File: src/rtl/multdiv_iter.sv
// Iterative signed multiply/divide unit: radix-2 shift-add multiply and restoring
// divide on operand magnitudes, one bit per clock, fixed WIDTH+1 edge latency.
//
// state  | meaning
// IDLE   | waiting for a start strobe
// MUL    | multiply iterations, one multiplier bit per edge
// DIV    | divide iterations, one quotient bit per edge
// DONE   | sign fix-up, result registered, RDY pulsed
module multdiv_iter #(
  parameter int WIDTH = 32
) (
  input  logic             clock,
  input  logic             resetn,
  input  logic [WIDTH-1:0] operandA,
  input  logic [WIDTH-1:0] operandB,
  input  logic             ctrl_MULT,
  input  logic             ctrl_DIV,
  output logic [WIDTH-1:0] data_result,
  output logic             data_exception,
  output logic             data_resultRDY,
  output logic             busy
);

  localparam int CW = $clog2(WIDTH + 1);

  typedef enum logic [1:0] {
    S_IDLE = 2'd0,
    S_MUL  = 2'd1,
    S_DIV  = 2'd2,
    S_DONE = 2'd3
  } state_t;

  state_t             state_q;
  logic [CW-1:0]      count_q;
  logic               is_div_q;
  logic               neg_q;
  logic               dbz_q;
  logic               dovf_q;
  logic [2*WIDTH-1:0] prod_q;
  logic [2*WIDTH-1:0] mcand_q;
  // Multiplier bits in MUL; dividend shifting out / quotient shifting in during DIV.
  logic [WIDTH-1:0]   shift_q;
  logic [WIDTH-1:0]   rem_q;
  logic [WIDTH-1:0]   dvsr_q;

  logic [WIDTH-1:0]   a_mag_d;
  logic [WIDTH-1:0]   b_mag_d;
  logic [WIDTH:0]     rem_shift_d;
  logic [WIDTH-1:0]   rem_sub_d;
  logic               fits_d;
  logic [2*WIDTH-1:0] prod_fin_d;
  logic [WIDTH-1:0]   quo_fin_d;
  logic               mul_ovf_d;
  logic               start_d;
  logic               div_ovf_in_d;

  always_comb begin
    start_d      = ctrl_MULT | ctrl_DIV;
    a_mag_d      = operandA[WIDTH-1] ? -operandA : operandA;
    b_mag_d      = operandB[WIDTH-1] ? -operandB : operandB;
    div_ovf_in_d = (operandA == {1'b1, {(WIDTH-1){1'b0}}}) && (operandB == {WIDTH{1'b1}});

    // Remainder stays below the divisor, so the trial difference fits in WIDTH bits.
    rem_shift_d  = {rem_q, shift_q[WIDTH-1]};
    fits_d       = rem_shift_d >= {1'b0, dvsr_q};
    rem_sub_d    = rem_shift_d[WIDTH-1:0] - dvsr_q;

    prod_fin_d   = neg_q ? -prod_q : prod_q;
    quo_fin_d    = neg_q ? -shift_q : shift_q;
    mul_ovf_d    = !((&prod_fin_d[2*WIDTH-1:WIDTH-1]) || !(|prod_fin_d[2*WIDTH-1:WIDTH-1]));
  end

  always_ff @(posedge clock or negedge resetn) begin
    if (!resetn) begin
      state_q        <= S_IDLE;
      count_q        <= '0;
      is_div_q       <= 1'b0;
      neg_q          <= 1'b0;
      dbz_q          <= 1'b0;
      dovf_q         <= 1'b0;
      prod_q         <= '0;
      mcand_q        <= '0;
      shift_q        <= '0;
      rem_q          <= '0;
      dvsr_q         <= '0;
      data_result    <= '0;
      data_exception <= 1'b0;
      data_resultRDY <= 1'b0;
      busy           <= 1'b0;
    end else if (start_d) begin
      // A strobe in any state restarts; multiply wins when both are raised.
      state_q        <= ctrl_MULT ? S_MUL : S_DIV;
      count_q        <= '0;
      is_div_q       <= ~ctrl_MULT;
      neg_q          <= operandA[WIDTH-1] ^ operandB[WIDTH-1];
      dbz_q          <= ~ctrl_MULT & (operandB == '0);
      dovf_q         <= ~ctrl_MULT & div_ovf_in_d;
      prod_q         <= '0;
      mcand_q        <= {{WIDTH{1'b0}}, a_mag_d};
      shift_q        <= ctrl_MULT ? b_mag_d : a_mag_d;
      rem_q          <= '0;
      dvsr_q         <= b_mag_d;
      data_resultRDY <= 1'b0;
      busy           <= 1'b1;
    end else begin
      case (state_q)
        S_IDLE: begin
          data_resultRDY <= 1'b0;
        end
        S_MUL: begin
          if (shift_q[0]) begin
            prod_q <= prod_q + mcand_q;
          end
          mcand_q <= mcand_q << 1;
          shift_q <= shift_q >> 1;
          count_q <= count_q + 1'b1;
          if (count_q == CW'(WIDTH - 1)) begin
            state_q <= S_DONE;
          end
        end
        S_DIV: begin
          rem_q   <= fits_d ? rem_sub_d : rem_shift_d[WIDTH-1:0];
          shift_q <= {shift_q[WIDTH-2:0], fits_d};
          count_q <= count_q + 1'b1;
          if (count_q == CW'(WIDTH - 1)) begin
            state_q <= S_DONE;
          end
        end
        S_DONE: begin
          state_q        <= S_IDLE;
          count_q        <= '0;
          busy           <= 1'b0;
          data_resultRDY <= 1'b1;
          if (!is_div_q) begin
            data_result    <= prod_fin_d[WIDTH-1:0];
            data_exception <= mul_ovf_d;
          end else if (dbz_q) begin
            data_result    <= '0;
            data_exception <= 1'b1;
          end else begin
            // MIN / -1 yields magnitude 2^(WIDTH-1) with no negation, i.e. MIN itself.
            data_result    <= quo_fin_d;
            data_exception <= dovf_q;
          end
        end
        default: begin
          state_q <= S_IDLE;
        end
      endcase
    end
  end

endmodule

File: config.mk
export PLATFORM = asap7
export DESIGN_NAME = multdiv_iter
export DESIGN_NICKNAME = d
export VERILOG_FILES = /design/src/rtl/multdiv_iter.sv
export SDC_FILE = /design/constraint.sdc
export NUM_CORES = 1
export LEC_CHECK = 0
export BUFFER_PORTS_ARGS = -buffer_cell BUFx2_ASAP7_75t_R
export CORE_MARGIN = 2
export CORE_UTILIZATION = 35
export CORNER = BC
export CTS_BUF_LIST = BUFx4_ASAP7_75t_R BUFx8_ASAP7_75t_R
export DETAILED_ROUTE_END_ITERATION = 8
export RECOVER_POWER = 25
export SETUP_SLACK_MARGIN = 20.0
export SLEW_MARGIN = 10
export SYNTH_ARGS = -nofsm -noshare
export SYNTH_HDL_FRONTEND = slang
export SYNTH_SLANG_ARGS = --single-unit
File: constraint.sdc
# times in ps, capacitances in fF
create_clock -name clock -period 698 [get_ports clock]
set_clock_uncertainty 5 [all_clocks]
set_input_delay 69.8 -clock clock [delete_from_list [all_inputs] [get_ports clock]]
set_output_delay 69.8 -clock clock [all_outputs]
set_load 3 [all_outputs]
==> flow_summary.toml, run 1 <==
[run_status]
run_status = "finished clean"

[floorplan]
die_height_um = 37.1
rows = 122
initial_utilization = 0.353
die_width_um = 37.1
floorplan.core_area_um2 = 1090
io_pins = 103
floorplan.die_area_um2 = 1380

[global_route]
grt.busiest_layer = "M2"
maximum_number_of_pins_on_one_net_before_global_route_repair = 81
wire_length_of_the_first_global_routing_pass_um = 15800
first_global_vias = 25100
globalRoute.totalOverflow = 0
globalRouteTotalUtil = 0.0915
grt_use_m3 = 0.168
grt_util_m2 = 0.237
gr-usage-m4 = 0.0292

[logic_synthesis]
ys_seq_elements = 271
most_common_cell_in_the_netlist = "DFFASRHQNx1_ASAP7_75t_R"
post_synth.cell_area_avg_um2 = 0.129
synth_top_flop_cell = "DFFASRHQNx1_ASAP7_75t_R"
synth_area_um2 = 384
netlist.area_leader.share = 0.267
syn_inst = 2978
unique_cell_type_count_in_the_yosys_netlist = 43
synth_sequential_area_ratio = 0.267
synth_async_sr_flop_share = 1.00
ys_top_cells_by_area = "DFFASRHQNx1_ASAP7_75t_R, XNOR2x2_ASAP7_75t_R, OA21x2_ASAP7_75t_R, XOR2x2_ASAP7_75t_R, NAND2x1_ASAP7_75t_R"
synth_common_cells = "DFFASRHQNx1_ASAP7_75t_R, INVx1_ASAP7_75t_R, BUFx2_ASAP7_75t_R"
synth-warning-count = 1
synth_top_cell_by_area = "DFFASRHQNx1_ASAP7_75t_R"

[critical_path]
timing.critical_path.from_type = "flop"
critPathCaptureType = "flop"
critPathKind = "reg -> reg"
r2r-start = "state_q[0]"
crit_path_start = "state_q[0]"
worstPathArrival_ps = 463
crit_required_ps = 743
crit_path_max_fanout = 47

[finish]
antenna_cells = 0
area_occupied_by_multi_input_gates_um2 = 255
stdcell_count = 3519
nFillCells = 5486
drive_above_1_share = 0.391
register_area_um2 = 103
finalNetCount = 3253
synthToLayoutAreaGrowth_pct = 6.17
postLayoutCellArea_um2 = 408

[timing]
finalCriticalPeriod_ps = 418
finalMaxSlewViolations = 0
tcrit_tclk_final = 0.599
rsz_0062_raised_after_global_routing = "no"
worst_pin_slew_ps = 307
finalSetupViolCount = 0
finalSetupTns_ps = 0
finalHoldViolCount = 0
clock.fmax_mhz = 2390
worst_slew_margin_rel = 0.0418

[clock_network]
clk_transition_reported_paths_ps = 13
cts_root_buffer = "BUFx8_ASAP7_75t_R"
clock_tree_from_tritoncts = "built"
cts_repair_resize_count = 0
clock_tree.htree_level_count = 2
clockBufferDepth = 3
tritoncts_num_sinks = 271
worst_skew_pair.late_latency_ps = 69
cts_made_buffers = 38

[placement]
placement.cell_area_um2 = 398
gp_congestion = 0.614
post-dp-hpwl_um = 8450
numPortBuffers = 102
dp_cells = 3447

[routing]
drt_pass1_iterations = 4
detailedRoute.firstIterationViolations = 819
vias = 30600
final_antenna_net_count = 0
post_drt_wl_per_cell_um = 3.15
post_drt_via_cell_ratio = 8.69
routed_wirelength_um = 11100
detail_route.drc_violations = 0

[power_and_ir_drop]
power_density_nw_per_um2 = 4900
cellLeakagePower_uw = 0.250
total_power_uw = 2000
peakVddDrop_v = 0.00193

[hold_path]
worst_hold_path_type = "in -> async"

[job]
drv.max_cap_violation_count = 0
## cell usage in the layout (no fill, tap or decap), types with 122 or more instances in the layout
| cell type | count |
|---|---|
| DFFASRHQNx1_ASAP7_75t_R | 271 |
| TIEHIx1_ASAP7_75t_R | 271 |
| INVx1_ASAP7_75t_R | 225 |
| OA21x2_ASAP7_75t_R | 221 |
| NAND2x1_ASAP7_75t_R | 210 |
| XNOR2x2_ASAP7_75t_R | 205 |
| AO21x1_ASAP7_75t_R | 195 |
| AND2x2_ASAP7_75t_R | 167 |
| AND3x1_ASAP7_75t_R | 134 |
| XOR2x2_ASAP7_75t_R | 127 |
| AND4x1_ASAP7_75t_R | 127 |
| OA211x2_ASAP7_75t_R | 122 |
## critical path: stages (launching register included)
cell	delay, ps
DFFASRHQNx1_ASAP7_75t_R	99
INVx1_ASAP7_75t_R	20
BUFx3_ASAP7_75t_R	31
AND3x2_ASAP7_75t_R	64
BUFx3_ASAP7_75t_R	45
AND3x1_ASAP7_75t_R	38
XNOR2x2_ASAP7_75t_R	22
AND2x2_ASAP7_75t_R	14
## final timing paths
check                                  to  slack, ps  cells past startpoint
hold / removal                mcand_q[45]         14                      2
max in group asynchronous       rem_q[13]        446                      4
min in group clock              dvsr_q[0]         20                      2
hold reg to reg            data_result[1]         44                      2
setup / recovery               prod_q[29]        280                      7
setup reg to reg               prod_q[29]        280                      7
## metrics by stage
stage / worst slack (ps) / hold WS [ps] / utilization
global route: 278 / 9.68 / 0.375
finish: 280 / 13.9 / 0.375
global placement: 269 / 43.7 / 0.365
floorplan: 317 / 33.9 / -
detailed placement: 264 / 44.2 / 0.365
CTS: 290 / 3.20 / 0.375
## routing by layer
layer	wire [um]	vias to the layer above
M7	0	-
M6	16	0
M5	211	8
M4	1290	185
M3	4950	2032
M2	4610	17600
M1	-	10700
## power by group
group	total, uW	internal, uW	leakage, uW	switching (uW)
combinational	803	403	0.212	400
sequential	602	502	0.0295	101
clock	593	339	0.00848	254
total	2000	1240	0.250	754
## timing repair
item	in CTS	in global routing
hold buffers	0	1
endpoints found under the hold margin	0	11
setup buffers	0	0
## layout make-up
class,count,area share
clock inverters,14,0.00257
multi-input cells,2256,0.626
well taps,306,0.0219
repair buffers,120,0.0225
inverters,225,0.0241
flip-flops and latches,271,0.252
clock buffers,56,0.0222
tie cells,271,0.0291
## logic make-up after synthesis
family	count (synthesis)	share of synthesized area
and+or+nand+nor	962	0.232
AOI/OAI and AO/OA	880	0.265
buffers and inverters	450	0.0683
xor gates and xnor gates	333	0.139
DFF	271	0.267
adders and majority gates	81	0.0280
other	1	0.000114
## sequential cells by signal, indices dropped and copies added (netlist names), 2 cells and up
name,flops
prod_q,64
count_q,6
rem_q,32
dvsr_q,32
mcand_q,64
data_result,32
shift_q,32
state_q,2
Power figures use the tool's default switching activity.
==> run 2: changes to the inputs <==
Clock period 698 ps to 335 ps, I/O delays scaled along.
==> flow_summary.toml, run 2 (synthesis gave the netlist of run 1 again) <==
[placement]
gp_congestion = 0.616
numPortBuffers = 102
dp_cells = 3694
post-dp-hpwl_um = 9220
placement.cell_area_um2 = 421

[floorplan]
initial_utilization = 0.353
floorplan.die_area_um2 = 1380
floorplan.core_area_um2 = 1090
io_pins = 103
die_width_um = 37.1
die_height_um = 37.1
rows = 122

[clock_network]
cts_made_buffers = 38
clk_transition_reported_paths_ps = 12
cts_root_buffer = "BUFx8_ASAP7_75t_R"
clock_tree_from_tritoncts = "built"
clock_tree.htree_level_count = 2
tritoncts_num_sinks = 271
worst_skew_pair.late_latency_ps = 67
clockBufferDepth = 3

[finish]
antenna_cells = 0
drive_above_1_share = 0.465
top_regs = "mcand_q (64), prod_q (64)"
stdcell_count = 3897
postLayoutCellArea_um2 = 444
synthToLayoutAreaGrowth_pct = 15.6
final_cell_mix = "BUFx3_ASAP7_75t_R, DFFASRHQNx1_ASAP7_75t_R, TIEHIx1_ASAP7_75t_R"
most_common_cell_after_layout_fill_and_taps_aside = "BUFx3_ASAP7_75t_R"
finalNetCount = 3634
nFillCells = 5560

[routing]
post_drt_via_cell_ratio = 8.33
final_antenna_net_count = 0
wl_m2_um = 4630
post_drt_wl_per_cell_um = 3.06
detail_route.drc_violations = 0
routed_wirelength_um = 11900
routed-wl-m3_um = 5510
detailedRoute.firstIterationViolations = 846
vias = 32500
drt_pass1_iterations = 6
m4RoutedLength_um = 1490

[critical_path]
critPathCaptureType = "flop"
r2r-start = "mcand_q[0]"
worstPathArrival_ps = 378
critPathKind = "reg -> reg"
crit_required_ps = 383
timing.critical_path.from_type = "flop"
critical_register_to_register_path_endpoint = "prod_q[52]"
worst-r2r-setup-slack_ps = 5
crit_path_max_fanout = 3
worst_r2r_path_depth = 12
crit_path_start = "mcand_q[0]"

[global_route]
maximum_number_of_pins_on_one_net_before_global_route_repair = 85
globalRoute.totalOverflow = 0
globalRouteTotalUtil = 0.0988
first_global_vias = 27000
wire_length_of_the_first_global_routing_pass_um = 16900

[timing]
finalMaxSlewViolations = 0
clock.fmax_mhz = 3030
finalSetupViolCount = 0
finalHoldViolCount = 0
tcrit_tclk_final = 0.985
worst_pin_slew_ps = 210
rsz_0062_raised_after_global_routing = "yes"
finalCriticalPeriod_ps = 330
worst_hold_slack_ps = 6.73
worst_slew_margin_rel = 0.345

[hold_path]
hold_end = "mcand_q[19]"
hold_path.startpoint = "operandA[19]"
worst_hold_path_type = "in -> reg"
whs_path_depth = 4

[power_and_ir_drop]
power_density_nw_per_um2 = 9700
peakVddDrop_v = 0.00370
cellLeakagePower_uw = 0.295
total_power_uw = 4310

[job]
drv.max_cap_violation_count = 0

[run_status]
run_status = "finished clean"
## run 2: changes by cell type in the layout (fill, tap and decap cells not counted), sizes merged
cell,change
INV,-3
BUF,+381
## run 2: metal layers
| layer | vias up | track usage | part of all wire |
|---|---|---|---|
| M7 | - | 0 | 0 |
| M6 | 0 | 0 | 0 |
| M5 | 0 | 0.0180 | 0.024 |
| M4 | 211 | 0.0287 | 0.13 |
| M3 | 2261 | 0.190 | 0.46 |
| M2 | 18500 | 0.244 | 0.39 |
| M1 | 11500 | - | - |
## run 2: area by class of cell
type,count,area [um^2],share of cell area
multi-input cells,2256,258,0.581
flip-flops and latches,271,103,0.231
repair buffers,501,42.8,0.0964
tie cells,271,11.9,0.0267
inverters,225,9.93,0.0224
clock buffers,56,9.07,0.0204
well taps,306,8.92,0.0201
clock inverters,11,0.700,0.00158
## run 2: worst max-delay path, cell delays in order (launching register included)
cell,delay (ps)
DFFASRHQNx1_ASAP7_75t_R,49
NOR2x2_ASAP7_75t_R,12
FAx1_ASAP7_75t_R,17
MAJx2_ASAP7_75t_R,24
MAJx2_ASAP7_75t_R,21
OA211x2_ASAP7_75t_R,26
OR5x1_ASAP7_75t_R,36
AND2x2_ASAP7_75t_R,17
OA211x2_ASAP7_75t_R,27
OA31x2_ASAP7_75t_R,23
XNOR2x2_ASAP7_75t_R,24
AND3x1_ASAP7_75t_R,18
OA21x2_ASAP7_75t_R,15
## run 2: through the flow
step	utilization	setup slack [ps]	setup TNS [ps]
2_1_floorplan	-	3.62	0
3_3_place_gp	0.387	-4.67	-5.55
3_5_place_dp	0.387	-3.68	-8.42
4_1_cts	0.405	4.25	0
5_1_grt	0.408	-2.86	-2.86
6_report	0.408	5.14	0
## run 2: how the worst max path moves through the flow
| stage | to | slack [ps] |
|---|---|---|
| finish | prod_q[52] | 5 |
| global route | prod_q[52] | -3 |
| CTS | prod_q[52] | 4 |
| detailed placement | shift_q[31] | -4 |
| global placement | shift_q[31] | -5 |
| floorplan | shift_q[31] | 4 |
## run 2: where the power goes
part | total [uW] | switching (uW) | internal [uW]
clock | 1210 | 512 | 698
combinational | 1940 | 974 | 963
sequential | 1160 | 116 | 1040
## run 2: what timing repair did
action                                  in CTS  in global routing
gates cloned                                 1                  2
hold endpoints to repair                   136                  0
hold buffers                                74                  0
pin swaps                                   66                 67
setup buffers                               35                 23
resized for setup                           18                 40
endpoints found under the setup margin      50                 62
==> run 3: changes to the inputs <==
Settings changed: ABC_AREA set to 1.
==> flow_summary.toml, run 3 <==
[routing]
final_antenna_net_count = 0
detailedRoute.firstIterationViolations = 659
routed_wirelength_um = 11600
post_drt_via_cell_ratio = 7.52
vias = 31500
detail_route.drc_violations = 0
drt_pass1_iterations = 4
post_drt_wl_per_cell_um = 2.76

[global_route]
globalRoute.totalOverflow = 0
grt_util_m2 = 0.225
first_global_vias = 27500
grt_use_m3 = 0.193
maximum_number_of_pins_on_one_net_before_global_route_repair = 61
gr-usage-m4 = 0.0202
globalRouteTotalUtil = 0.0937
grt.busiest_layer = "M2"
wire_length_of_the_first_global_routing_pass_um = 16600

[run_status]
run_status = "finished clean"

[logic_synthesis]
synth_sequential_area_ratio = 0.255
synth-warning-count = 1
netlist.area_leader.share = 0.255
synth_common_cells = "INVx1_ASAP7_75t_R, NOR2x1_ASAP7_75t_R, NAND2x1_ASAP7_75t_R"
synth_area_um2 = 403
ys_top_cells_by_area = "DFFASRHQNx1_ASAP7_75t_R, NOR2x1_ASAP7_75t_R, NAND2x1_ASAP7_75t_R, XOR2x2_ASAP7_75t_R, AO21x1_ASAP7_75t_R"
post_synth.cell_area_avg_um2 = 0.117
unique_cell_type_count_in_the_yosys_netlist = 43
synth_async_sr_flop_share = 1.00
synth_top_cell_by_area = "DFFASRHQNx1_ASAP7_75t_R"
syn_inst = 3438
most_common_cell_in_the_netlist = "INVx1_ASAP7_75t_R"
ys_seq_elements = 271
synth_top_flop_cell = "DFFASRHQNx1_ASAP7_75t_R"

[hold_path]
worst_hold_path_type = "in -> reg"

[finish]
synthToLayoutAreaGrowth_pct = 9.91
finalNetCount = 3926
drive_above_1_share = 0.256
nFillCells = 6038
most_common_cell_after_layout_fill_and_taps_aside = "INVx1_ASAP7_75t_R"
register_area_um2 = 103
antenna_cells = 0
stdcell_count = 4193
area_occupied_by_multi_input_gates_um2 = 268
final_cell_mix = "INVx1_ASAP7_75t_R, NOR2x1_ASAP7_75t_R, NAND2x1_ASAP7_75t_R"
top_regs = "mcand_q (64), prod_q (64)"
postLayoutCellArea_um2 = 443

[clock_network]
cts_root_buffer = "BUFx8_ASAP7_75t_R"
clock_tree.htree_level_count = 2
clk_transition_reported_paths_ps = 12
clockBufferDepth = 3
worst_skew_pair.late_latency_ps = 68
tritoncts_num_sinks = 271
cts_made_buffers = 38
clock_tree_from_tritoncts = "built"

[critical_path]
worstPathArrival_ps = 354
critPathCaptureType = "flop"
crit_required_ps = 379
critPathKind = "reg -> reg"
worst-r2r-setup-slack_ps = 26
crit_path_max_fanout = 5
timing.critical_path.from_type = "flop"

[job]
drv.max_cap_violation_count = 0

[placement]
placement.cell_area_um2 = 427
gp_congestion = 0.617
pre_cts_slack_ps = 31.1
numPortBuffers = 102
post-dp-hpwl_um = 9460
dp_cells = 4048

[timing]
finalSetupViolCount = 0
rsz_0062_raised_after_global_routing = "yes"
finalMaxSlewViolations = 0
finalCriticalPeriod_ps = 309
tcrit_tclk_final = 0.923
clock.fmax_mhz = 3230
worst_hold_slack_ps = 7.97
worst_slew_margin_rel = 0.304
setup_slack_ps = 25.9
finalHoldViolCount = 0
finalSetupTns_ps = 0
worst_pin_slew_ps = 223

[floorplan]
floorplan.die_area_um2 = 1440
die_width_um = 37.9
rows = 125
io_pins = 103
initial_utilization = 0.353
floorplan.core_area_um2 = 1140
die_height_um = 37.9

[power_and_ir_drop]
cellLeakagePower_uw = 0.262
peakVddDrop_v = 0.00340
power_density_nw_per_um2 = 9450
-- run 3: stage by stage --
step           utilization  total power, uW
2_1_floorplan            -             2630
3_3_place_gp         0.374             2980
3_5_place_dp         0.374             2980
4_1_cts              0.386             4190
5_1_grt              0.388             4330
6_report             0.388             4190
-- run 3: path summary, 6_finish.rpt --
kind	from	to	depth (start not counted)
max	prod_q[2]	data_exception	14
min	operandB[17]	dvsr_q[17]	4
max reg2reg	prod_q[2]	data_exception	14
min reg2reg	shift_q[30]	shift_q[30]	1
max in group asynchronous	resetn	mcand_q[38]	4
min in group asynchronous	resetn	dvsr_q[27]	4
-- run 3: critical path, stage by stage, from the launching register on --
cell and delay [ps]:
DFFASRHQNx1_ASAP7_75t_R 59, NAND2x2_ASAP7_75t_R 19, NOR2x2_ASAP7_75t_R 22, NAND2x2_ASAP7_75t_R 19, BUFx6f_ASAP7_75t_R 18, OAI21x1_ASAP7_75t_R 19, NAND2x1_ASAP7_75t_R 19, XNOR2x2_ASAP7_75t_R 29
NAND2x1_ASAP7_75t_R 11, NOR3x1_ASAP7_75t_R 11, NAND2x1_ASAP7_75t_R 13, NOR2x1_ASAP7_75t_R 13, AOI21x1_ASAP7_75t_R 10, OAI21x1_ASAP7_75t_R 9, AOI21x1_ASAP7_75t_R 9
-- run 3: logic make-up after synthesis --
kind of cell | after synthesis | synth area share
other cells | 1 | 0.000109
compound gates | 1019 | 0.278
fa+ha+maj | 18 | 0.00622
xor+xnor | 252 | 0.100
simple gates | 1241 | 0.279
buf+inv | 636 | 0.0813
flops | 271 | 0.255
-- run 3: final cells by class --
type	instances	share of cell area
Clock buffer	53	0.0198
Multi-Input combinational cell	2530	0.605
Inverter	492	0.0487
Sequential cell	271	0.232
Timing Repair Buffer	252	0.0458
Clock inverter	11	0.00174
Tap cell	313	0.0206
Tie cell	271	0.0268
-- run 3: metal layers --
metal  vias to the layer above  wire (um)
M1                       11700          -
M2                       17800       4500
M3                        1781       5680
M4                         187       1130
M5                           2        271
M6                           0          8
M7                           -          0
-- run 3: repair_timing --
action	CTS	global route
hold buffers	57	0
resized for setup	0	6
hold endpoints to repair	117	0
setup endpoints to repair	0	14
setup buffers	0	24
-- run 3: power by group --
| group | total [uW] | switching, uW | internal (uW) | leakage, uW |
|---|---|---|---|---|
| Clock | 1190 | 508 | 679 | 0.00804 |
| Combinational | 1830 | 1060 | 769 | 0.225 |
| Sequential | 1170 | 137 | 1040 | 0.0294 |
